<file path="src/rtl/mux_pkg.sv">
// Shared definitions for the pipelined input selector.
//   state_e       : controller states (IDLE = direct selects, SCAN = full sweep)
//   sel_w_for     : minimum select width able to address n inputs
//   params_legal  : parameter legality check used at elaboration time
package mux_pkg;

    typedef enum logic {
        IDLE = 1'b0,
        SCAN = 1'b1
    } state_e;

    function automatic int unsigned sel_w_for(input int unsigned n);
        return (n <= 2) ? 1 : $clog2(n);
    endfunction

    function automatic bit params_legal(input int unsigned n, input int unsigned dw,
                                        input int unsigned sw);
        return (n >= 2) && (n <= 256) && (dw >= 1) && (sw >= sel_w_for(n)) && (sw <= 16);
    endfunction

endpackage

</file>
<file path="src/rtl/mux_sel_core.sv">
// Combinational NUM_INPUTS:1 selector.
//   inp_flat : packed inputs, input i at [i*DATA_W +: DATA_W]
//   idx      : index to select
//   data     : selected input, or 0 when idx is out of range
//   err      : idx >= NUM_INPUTS
module mux_sel_core #(
    parameter int unsigned NUM_INPUTS = 31,
    parameter int unsigned DATA_W     = 2,
    parameter int unsigned SEL_W      = 5
) (
    input  logic [NUM_INPUTS*DATA_W-1:0] inp_flat,
    input  logic [SEL_W-1:0]             idx,
    output logic [DATA_W-1:0]            data,
    output logic                         err
);

    // Defaults cover every index that matches no input, so no latch is possible.
    always_comb begin
        data = '0;
        err  = 1'b1;
        for (int i = 0; i < NUM_INPUTS; i++) begin
            if (idx == SEL_W'(i)) begin
                data = inp_flat[i*DATA_W +: DATA_W];
                err  = 1'b0;
            end
        end
    end

endmodule

</file>
<file path="src/rtl/mux_sel_pipe.sv">
// Registered input selector with valid/ready output and a full-sweep scan mode.
//   clk, rst    : clock, asynchronous active-high reset
//   inp_flat    : packed inputs, input i at [i*DATA_W +: DATA_W]
//   sel_valid/sel/sel_ready : direct select request handshake
//   scan_start  : request a sweep of inputs 0..NUM_INPUTS-1
//   out/out_valid/out_ready : registered result handshake
//   out_idx     : index that produced out
//   sel_err     : result came from an out-of-range select
//   scan_busy   : sweep in progress
//   scan_last   : result is the final sweep element
module mux_sel_pipe
    import mux_pkg::*;
#(
    parameter int unsigned NUM_INPUTS = 31,
    parameter int unsigned DATA_W     = 2,
    parameter int unsigned SEL_W      = 5
) (
    input  logic                         clk,
    input  logic                         rst,
    input  logic [NUM_INPUTS*DATA_W-1:0] inp_flat,
    input  logic                         sel_valid,
    input  logic [SEL_W-1:0]             sel,
    output logic                         sel_ready,
    input  logic                         scan_start,
    output logic [DATA_W-1:0]            out,
    output logic                         out_valid,
    input  logic                         out_ready,
    output logic [SEL_W-1:0]             out_idx,
    output logic                         sel_err,
    output logic                         scan_busy,
    output logic                         scan_last
);

    if (!params_legal(NUM_INPUTS, DATA_W, SEL_W)) begin : g_param_check
        $error("mux_sel_pipe: illegal NUM_INPUTS/DATA_W/SEL_W combination");
    end

    state_e               state_q, state_d;
    logic [SEL_W-1:0]     cnt_q, cnt_d;
    logic [DATA_W-1:0]    out_q, out_d;
    logic                 valid_q, valid_d;
    logic [SEL_W-1:0]     idx_q, idx_d;
    logic                 err_q, err_d;
    logic                 last_q, last_d;

    logic                 adv;
    logic                 last_elem;
    logic [SEL_W-1:0]     core_idx;
    logic [DATA_W-1:0]    core_data;
    logic                 core_err;

    // Output register may take a new value when empty or being drained.
    assign adv       = !valid_q || out_ready;
    assign last_elem = (cnt_q == SEL_W'(NUM_INPUTS - 1));
    // One selector serves both paths; the sweep counter wins while scanning.
    assign core_idx  = (state_q == SCAN) ? cnt_q : sel;

    mux_sel_core #(
        .NUM_INPUTS (NUM_INPUTS),
        .DATA_W     (DATA_W),
        .SEL_W      (SEL_W)
    ) u_core (
        .inp_flat (inp_flat),
        .idx      (core_idx),
        .data     (core_data),
        .err      (core_err)
    );

    // State register
    always_ff @(posedge clk or posedge rst) begin
        if (rst) begin
            state_q <= IDLE;
            cnt_q   <= '0;
        end else begin
            state_q <= state_d;
            cnt_q   <= cnt_d;
        end
    end

    // Next-state logic; the counter only moves when an element is loaded.
    always_comb begin
        state_d = state_q;
        cnt_d   = cnt_q;
        unique case (state_q)
            IDLE: begin
                if (scan_start && adv) begin
                    state_d = SCAN;
                    cnt_d   = '0;
                end
            end
            SCAN: begin
                if (adv) begin
                    if (last_elem) begin
                        state_d = IDLE;
                    end else begin
                        cnt_d = cnt_q + 1'b1;
                    end
                end
            end
        endcase
    end

    // Handshake outputs; scan_start in IDLE blocks the concurrent select.
    always_comb begin
        sel_ready = (state_q == IDLE) && adv && !scan_start;
        scan_busy = (state_q == SCAN);
    end

    // Output register next value
    always_comb begin
        out_d   = out_q;
        valid_d = valid_q;
        idx_d   = idx_q;
        err_d   = err_q;
        last_d  = last_q;
        if (adv) begin
            valid_d = 1'b0;
            last_d  = 1'b0;
            if (state_q == SCAN) begin
                out_d   = core_data;
                idx_d   = cnt_q;
                err_d   = 1'b0;
                last_d  = last_elem;
                valid_d = 1'b1;
            end else if (sel_valid && sel_ready) begin
                out_d   = core_data;
                idx_d   = sel;
                err_d   = core_err;
                valid_d = 1'b1;
            end
        end
    end

    always_ff @(posedge clk or posedge rst) begin
        if (rst) begin
            out_q   <= '0;
            valid_q <= 1'b0;
            idx_q   <= '0;
            err_q   <= 1'b0;
            last_q  <= 1'b0;
        end else begin
            out_q   <= out_d;
            valid_q <= valid_d;
            idx_q   <= idx_d;
            err_q   <= err_d;
            last_q  <= last_d;
        end
    end

    assign out       = out_q;
    assign out_valid = valid_q;
    assign out_idx   = idx_q;
    assign sel_err   = err_q;
    assign scan_last = last_q;

endmodule
</file>
<file path="config.mk">
export PLATFORM = ihp-sg13g2
export DESIGN_NAME = mux_sel_pipe
export DESIGN_NICKNAME = d
export VERILOG_FILES = /design/src/rtl/mux_pkg.sv /design/src/rtl/mux_sel_core.sv /design/src/rtl/mux_sel_pipe.sv
export SDC_FILE = /design/constraint.sdc
export NUM_CORES = 1
export LEC_CHECK = 0
export ABC_AREA = 0
export BUFFER_PORTS_ARGS = -buffer_cell sg13g2_buf_2
export CORE_UTILIZATION = 30
export DETAILED_ROUTE_END_ITERATION = 12
export GPL_ROUTABILITY_DRIVEN = 1
export SLEW_MARGIN = 20
export SYNTH_ARGS = -nofsm -noshare
export SYNTH_HDL_FRONTEND = slang
export SYNTH_SLANG_ARGS = --single-unit
export TNS_END_PERCENT = 5
</file>
<file path="constraint.sdc">
create_clock -name clk -period 1.7 [get_ports clk]
set_input_delay 0.34 -clock clk [delete_from_list [all_inputs] [get_ports clk]]
set_output_delay 0.34 -clock clk [all_outputs]
set_load 0.1 [all_outputs]
</file>
==> results.toml, run 1 <==
[outcome]
status = "finished, final reports clean"

[drt]
avgRoutedWirePerCell_um = 27.4
first_iter_violations = 86
dr.pass1.iters = 4
drcViolationCount = 0
ant_nets = 0
wl_um = 8450
viasPerCell = 6.00
vias = 1849

[yosys]
synth_nets = 285
yosysTopAreaCell = "dfrbpq_1"
synth_area_leaders = "dfrbpq_1 28%, a22oi_1 11%, o21ai_1 6.9%"
yosysWarnings = 1
synth_top_area_share_pct = 28.4
synth_cell_types = 30
mappedNetlistArea_mm2 = 0.00276
seq_area_frac_synth_pct = 28.4
ys_ff_latch = 16
netlist_instances = 213
syn_area_per_cell_um2 = 13.0

[power]
p_leak_uw = 0.353
p_per_area_mw_per_mm2 = 613
max-vdd-ir-drop_v = 0.00418

[sta]
setup_viol = 0
drv_fanout = 0
fin_skew_ns = 0.00491
final-hold-violation-count = 0
fmax_mhz = 664
grt_setup_unrepaired = "no"
setup_tns_ns = 0
finalCritPeriodShare_pct = 88.6
drv_slew = 0
worstMarginPinSlew_ns = 0.385
holdWs_ns = 0.281
min_period_ns = 1.51
slew-limit-headroom_pct = 84.6

[worst_setup_path]
start_kind = "register"
critPathArrivalTime_ns = 1.57
crit_slowest_cell = "mux2_1"
slowest_delay_ns = 0.26
crit_type = "register to register"
crit_chain = "buf_1 > mux2_1 > buf_1 > mux2_1 > and2_1 > o21ai_1 > and4_1 > a22oi_1"
cp_max_fo = 8
crit_required_ns = 1.77
worstSetupEndpointType = "register"

[final_layout]
n_fill_cell = 606
area_delta_synth_final_pct = 29.3
antenna-diode-count = 0
final_cells = 308
final_common_cell = "buf_2"
nNetsFinal = 382
multi_input_area_mm2 = 0.00175
final_cell_mix = "85 x buf_2, 28 x a22oi_1, 21 x o21ai_1"
drive_gt1_share_pct = 30.8
seq_area_um2 = 784

[place]
place.gp.congestion = 0.552
dp_hpwl_um = 7120
io_buffers = 83
dp.cells = 303

[min_path]
hp-class = "register to register"

[clock_tree]
cts_max_level = 2
clock_latency_ns = 0.19
cts_root_buf = "buf_4"
cts_setup_buffers = 0
cts_resized = 0
clkTransAtPathRegs_ns = 0.04
numCtsBuffers = 5
cts_sinks = 16
cts_tree = "built"
postCtsHoldBufs = 0
clock_path_buffers = 2

[floorplan]
start_util_pct = 30.6
nWellTaps = 0
rows = 25
die_area_mm2 = 0.0171
coreArea_mm2 = 0.00903
dieWidth_um = 131
ios = 84
die_h_um = 131

[grt]
grt_use_total_pct = 6.74
grt_remaining_overflow = 0
grt_pass1_vias = 1865
grt_pass1_wl_um = 12800
top_usage_layer = "Metal2"
antenna_found_initial = 0
metal4_usage_pct = 0.0276
grt_max_degree = 9
grtUsagemetal3_pct = 9.97
grt_util_metal2_pct = 18.0

[job]
drv_cap = 0
## worst paths after layout
| check | startpoint | endpoint | slack, ns | cells after the start |
|---|---|---|---|---|
| worst min register to register | out_idx[2] | out_idx[2] | 0.28 | 2 |
| max in group asynchronous | rst | out_idx[3] | 1.02 | 3 |
| worst max-delay path | scan_busy | out[1] | 0.19 | 8 |
| min in group asynchronous | rst | cnt_q[1] | 0.38 | 2 |
| worst max register to register | scan_busy | out[1] | 0.19 | 8 |
| worst min-delay path | out_idx[2] | out_idx[2] | 0.28 | 2 |
## critical path: cells and delay by family, from the launching register on
kind | cells | cell delay (ns)
flip-flops | 1 | 0.25
buffers and inverters | 2 | 0.30
AND/OR/NAND/NOR | 2 | 0.24
AO/OA/AOI/OAI | 2 | 0.15
multiplexers | 2 | 0.43
## synth_stat cells
cell      instances
buf_1             4
o21ai_1          21
nor4_2            1
a221oi_1          3
inv_2             1
nor3_1            3
nand3_1          15
and2_1            9
nand3b_1          3
buf_2             5
mux2_1           10
mux2_2            1
a22oi_1          28
nor2_2            1
inv_1            11
and3_1            2
buf_8             1
or2_1             4
a21o_1            4
dfrbpq_1         16
nand2b_1          3
nand4_1           4
buf_16            1
a21oi_1          10
nor2b_1          17
nor4_1            2
nand2_1          18
buf_4             2
and4_1            1
nor2_1           12
## cells by family after synthesis
group / count (synthesis) / share of synthesized area [%]
mux: 11 / 7.30
buf+inv: 25 / 8.68
flops: 16 / 28.4
compound gates: 66 / 24.6
simple gates: 95 / 31.0
## per-layer routing
layer / wire (um) / share of wire [%] / up-vias
Metal5: 0 / 0 / -
Metal4: 188 / 2.2 / 0
Metal3: 3530 / 42 / 37
Metal2: 4730 / 56 / 837
Metal1: - / - / 975
## sequential cells by signal (all words and copies together) (netlist names)
name,cells
out_valid,1
out,2
cnt_q,5
scan_last,1
sel_err,1
out_idx,5
scan_busy,1
## power breakdown
group          total (uW)  switching (uW)  internal [uW]
clock                 199            91.1            108
combinational        1210             792            416
sequential            781            83.0            698
total                2190             966           1220
## layout make-up
cell class              instances  share of cell area, %
inverters                      12                   1.88
clock buffers                   5                   2.03
repair buffers                103                   25.3
multi-input cells             172                   48.9
flip-flops and latches         16                   22.0
## metrics by stage
step | area [um2] | setup slack [ns] | total power, uW | util, %
2_1_floorplan | 2770 | 0.0205 | 1720 | -
3_3_place_gp | 3500 | 0.194 | 1980 | 38.8
3_5_place_dp | 3500 | 0.170 | 1990 | 38.8
4_1_cts | 3570 | 0.176 | 2190 | 39.6
5_1_grt | 3570 | 0.0881 | 2330 | 39.6
6_report | 3570 | 0.195 | 2190 | 39.6
Note: power is estimated with default switching activity, not from simulation.
==> inputs of run 2 (changes only) <==
--- a/config.mk
+++ b/config.mk
@@ -10,6 +10,7 @@
 export CORE_UTILIZATION = 30
 export DETAILED_ROUTE_END_ITERATION = 12
 export GPL_ROUTABILITY_DRIVEN = 1
+export REMOVE_ABC_BUFFERS = 1
 export SLEW_MARGIN = 20
 export SYNTH_ARGS = -nofsm -noshare
 export SYNTH_HDL_FRONTEND = slang
==> constraint.sdc (replaced) <==
create_clock -name clk -period 1.3 [get_ports clk]
set_input_delay 0.26 -clock clk [delete_from_list [all_inputs] [get_ports clk]]
set_output_delay 0.26 -clock clk [all_outputs]
set_load 0.1 [all_outputs]
==> results.toml, run 2 (synthesis gave the netlist of run 1 again) <==
[drt]
vias = 2062
avgRoutedWirePerCell_um = 24.8
ant_nets = 0
dr_wl_metal3_um = 3600
first_iter_violations = 106
wl_metal2_um = 4660
routed-wl-metal4_um = 472
dr.max_layer_used = "Metal4"
wl_um = 8740
viasPerCell = 5.86
drcViolationCount = 0
dr.pass1.iters = 4

[job]
drv_cap = 0

[worst_setup_path]
slowest_delay_ns = 0.21
crit_slowest_cell = "dfrbpq_2"
crit_chain = "buf_8 > mux2_1 > buf_8 > mux2_1 > nand2_1 > nand3_1 > a21o_1 > nor4_2 > a22oi_1"
crit_type = "register to register"
crit_family = "multiplexers"
rrSetupSlack_ns = 0.03
crit_required_ns = 1.37
crit_buf_inv = 2
worstSetupEndpointType = "register"
r2r-start = "scan_busy"
critPathArrivalTime_ns = 1.33
r2r_end = "out[1]"
start_kind = "register"
cp_max_fo = 8
reg2reg_depth = 9

[grt]
antenna_found_initial = 0
grt_use_total_pct = 6.72
grt_max_degree = 9
grt_pass1_vias = 2042
grt_remaining_overflow = 0
grt_pass1_wl_um = 12900

[clock_tree]
cts_max_level = 2
cts_tree = "built"
cts_sinks = 16
numCtsBuffers = 5
clock_path_buffers = 2
clock_latency_ns = 0.19
clkTransAtPathRegs_ns = 0.04
postCtsHoldBufs = 0
cts_root_buf = "buf_4"

[sta]
fmax_mhz = 790
setup_tns_ns = 0
holdWs_ns = 0.282
setup_viol = 0
drv_slew = 0
grt_setup_unrepaired = "yes"
min_period_ns = 1.27
fin_ws_ns = 0.0338
worstMarginPinSlew_ns = 0.346
finalCritPeriodShare_pct = 97.4
final-hold-violation-count = 0
fin_skew_ns = 0.00753
slew-limit-headroom_pct = 86.2
drv_fanout = 0

[power]
p_clk_share_pct = 8.4
p_per_area_mw_per_mm2 = 776
power.internal_uw = 1800
max-vdd-ir-drop_v = 0.00503
share_comb_of_total_power_pct = 58.8
p_leak_uw = 0.329
p_sw_uw = 1320
pwr-share-seq_pct = 32.8
swShare_pct = 42.3

[final_layout]
final_common_cell = "buf_2"
antenna-diode-count = 0
n_fill_cell = 600
final_cells = 352
area_delta_synth_final_pct = 45.3
finish.utilization_pct = 44.4
drive_gt1_share_pct = 31.3
nNetsFinal = 426
final_cell_mix = "89 x buf_2, 50 x buf_1, 28 x a22oi_1"

[floorplan]
start_util_pct = 30.6
die_area_mm2 = 0.0171
die_h_um = 131
ios = 84
dieWidth_um = 131
nWellTaps = 0
coreArea_mm2 = 0.00903
rows = 25

[min_path]
hold_end = "out_idx[0]"
hp-class = "register to register"
min-delay-start = "out_idx[0]"
timing.hold.worst_path_depth = 2

[outcome]
status = "finished, final reports clean"

[place]
dpl_worst_slack_ns = -0.0442
io_buffers = 83
dp_hpwl_um = 7350
dp.cells = 344
place.gp.congestion = 0.553
[run 2: changes by cell type in the layout (fill, tap and decap cells not counted), moves of 2 or more]
cell / previous run / this run
buf_1: 18 / 50
buf_2: 85 / 89
buf_4: 5 / 9
buf_8: 0 / 4
nor4_1: 2 / 0
nor4_2: 1 / 3
[run 2: what timing repair did]
item / CTS / global route
setup buffers: 0 / 3
pin swaps: 0 / 9
resized for setup: 1 / 10
endpoints found under the setup margin: 1 / 8
[run 2: worst max path at each step]
stage / from / endpoint / slack (ns) / depth (start not counted)
after CTS: scan_busy / out[1] / 0.002 / 9
after global routing: scan_busy / out[0] / -0.03 / 10
after detailed placement: sel[4] / out[1] / -0.04 / 9
after global placement: sel[1] / out[0] / -0.06 / 10
after floorplan: scan_busy / sel_ready / -0.61 / 1
final: scan_busy / out[1] / 0.03 / 9
[run 2: area by class of cell]
class / count / area (um2) / share of cell area, %
repair buffers: 147 / 1320 / 33.0
inverters: 12 / 67.1 / 1.67
flip-flops and latches: 16 / 786 / 19.6
multi-input cells: 172 / 1760 / 44.0
clock buffers: 5 / 72.6 / 1.81
[run 2: stage by stage]
step | total power (uW) | instance area, um2
3_3_place_gp | 2770 | 3840
2_1_floorplan | 2130 | 2590
6_report | 3110 | 4010
3_5_place_dp | 2780 | 3840
5_1_grt | 3300 | 4010
4_1_cts | 3050 | 3920
[run 2: metal layers]
| layer | vias to the layer above | global-route usage [%] |
|---|---|---|
| Metal5 | - | 0 |
| Metal3 | 61 | 10.1 |
| Metal4 | 0 | 0 |
| Metal1 | 1064 | - |
| Metal2 | 937 | 17.8 |
[run 2: tightest hold or removal path, cell delays in order, from the launching register on]
cell	delay (ns)
dfrbpq_1	0.18
nand2_1	0.03
o21ai_1	0.04
[run 2: power groups by stage]
| stage | logic [uW] | registers (uW) | clock network [uW] |
|---|---|---|---|
| 3_3_place_gp | 1750 | 1020 | 0 |
| 2_1_floorplan | 723 | 1410 | 0 |
| 5_1_grt | 1970 | 1040 | 287 |
| 6_report | 1830 | 1020 | 261 |
| 3_5_place_dp | 1760 | 1020 | 0 |
| 4_1_cts | 1770 | 1020 | 267 |
==> inputs of run 3 (changes only) <==
--- a/config.mk
+++ b/config.mk
@@ -6,7 +6,8 @@
 export NUM_CORES = 1
 export LEC_CHECK = 0
 export ABC_AREA = 0
-export BUFFER_PORTS_ARGS = -buffer_cell sg13g2_buf_2
+export BUFFER_PORTS_ARGS = -buffer_cell sg13g2_buf_4
+export CAP_MARGIN = 20
 export CORE_UTILIZATION = 30
 export DETAILED_ROUTE_END_ITERATION = 12
 export GPL_ROUTABILITY_DRIVEN = 1
==> results.toml, run 3 (synthesis gave the netlist of run 1 again) <==
[outcome]
status = "finished, final reports clean"

[place]
placed_area_mm2 = 0.00429
dp_hpwl_um = 7520
dpl_worst_slack_ns = -0.0290
place.gp.congestion = 0.551
io_buffers = 83

[sta]
min_period_ns = 1.29
fin_skew_ns = 0.00967
fin_ws_ns = 0.0117
drv_fanout = 0
setup_viol = 0
slew-limit-headroom_pct = 87.4
final-hold-violation-count = 0
holdWs_ns = 0.287
finalCritPeriodShare_pct = 99.1
worstMarginPinSlew_ns = 0.316
fmax_mhz = 776
grt_setup_unrepaired = "yes"
drv_slew = 0

[grt]
grt_util_metal2_pct = 18.6
grt_max_degree = 9
antenna_found_initial = 0
grt_pass1_wl_um = 13700
metal4_usage_pct = 0.331
grt_remaining_overflow = 0
grt_pass1_vias = 2109
grt_use_total_pct = 7.18
grtUsagemetal3_pct = 10.8
top_usage_layer = "Metal2"

[clock_tree]
cts_root_buf = "buf_4"
numCtsBuffers = 5
clock_path_buffers = 2
clock_latency_ns = 0.19
cts_sinks = 16
cts_tree = "built"
clkTransAtPathRegs_ns = 0.05
cts_max_level = 2

[final_layout]
antenna-diode-count = 0
finish.utilization_pct = 49.5
final_cell_mix = "88 x buf_4, 41 x buf_1, 28 x a22oi_1"
fin_area_mm2 = 0.00447
final_common_cell = "buf_4"
nNetsFinal = 424
area_delta_synth_final_pct = 61.9
drive_gt1_share_pct = 34.0

[job]
drv_cap = 0

[power]
max-vdd-ir-drop_v = 0.00785
p_leak_uw = 0.312
p_per_area_mw_per_mm2 = 726

[worst_setup_path]
crit_required_ns = 1.37
cp_max_fo = 8
worstSetupEndpointType = "register"
crit_slowest_cell = "dfrbpq_2"
start_kind = "register"
critPathArrivalTime_ns = 1.36
crit_chain = "buf_8 > mux2_1 > buf_8 > buf_1 > mux2_1 > and2_1 > o21ai_1 > and4_1 > a22oi_1"
slowest_delay_ns = 0.21
crit_type = "register to register"

[floorplan]
rows = 25
coreArea_mm2 = 0.00903
ios = 84
start_util_pct = 30.6
die_h_um = 131
die_area_mm2 = 0.0171
nWellTaps = 0
dieWidth_um = 131

[min_path]
hp-class = "register to register"

[drt]
wl_um = 8760
viasPerCell = 5.74
dr.pass1.iters = 4
avgRoutedWirePerCell_um = 25.0
ant_nets = 0
drcViolationCount = 0
vias = 2010
first_iter_violations = 158
## run 3: worst max-delay path, delay by kind of cell, from the launching register on
kind	cells	cell delay [ns]
AND/OR/NAND/NOR	2	0.22
flip-flops	1	0.21
AO/OA/AOI/OAI	2	0.14
multiplexers	2	0.32
buffers and inverters	3	0.27
## run 3: final timing paths
check                      slack [ns]       start         end  cells after the start
max in group asynchronous        0.62         rst    cnt_q[2]                      3
min in group asynchronous        0.38         rst  out_idx[0]                      2
max                              0.01   scan_busy      out[1]                      9
max reg2reg                      0.01   scan_busy      out[1]                      9
min reg2reg                      0.29  out_idx[2]  out_idx[2]                      2
min                              0.29  out_idx[2]  out_idx[2]                      2
## run 3: report_power, final
part / switching (uW) / total, uW / internal [uW]
registers: 106 / 1020 / 914
clock network: 128 / 269 / 141
logic: 1100 / 1950 / 857
## run 3: cell type report
type                            count  area, um2
Clock buffer                        5       72.6
Fill cell                         587       4560
Inverter                           12       67.1
Multi-Input combinational cell    172       1770
Sequential cell                    16        786
Timing Repair Buffer              145       1780
## run 3: through the flow
stage	TNS [ns]	instances	total power (uW)
after global placement	-0.0371	339	2890
after floorplan	-3.26	200	2130
final	0	350	3240
after detailed placement	-0.0550	339	2910
after global routing	-0.139	350	3460
after CTS	0	344	3210
## run 3: routing by layer
metal | routed length, um | vias up | part of all wire, %
Metal1 | - | 1058 | -
Metal2 | 4670 | 902 | 53
Metal3 | 3710 | 48 | 42
Metal4 | 349 | 2 | 4.0
Metal5 | 34 | - | 0.39
## run 3: what timing repair did
| item | 4_1_cts | 5_1_grt |
|---|---|---|
| setup buffers | 0 | 6 |
| hold buffers | 0 | 0 |
| hold endpoints to repair | 0 | 0 |
| setup endpoints to repair | 2 | 2 |
| pin swaps | 1 | 5 |
| resized for setup | 6 | 8 |
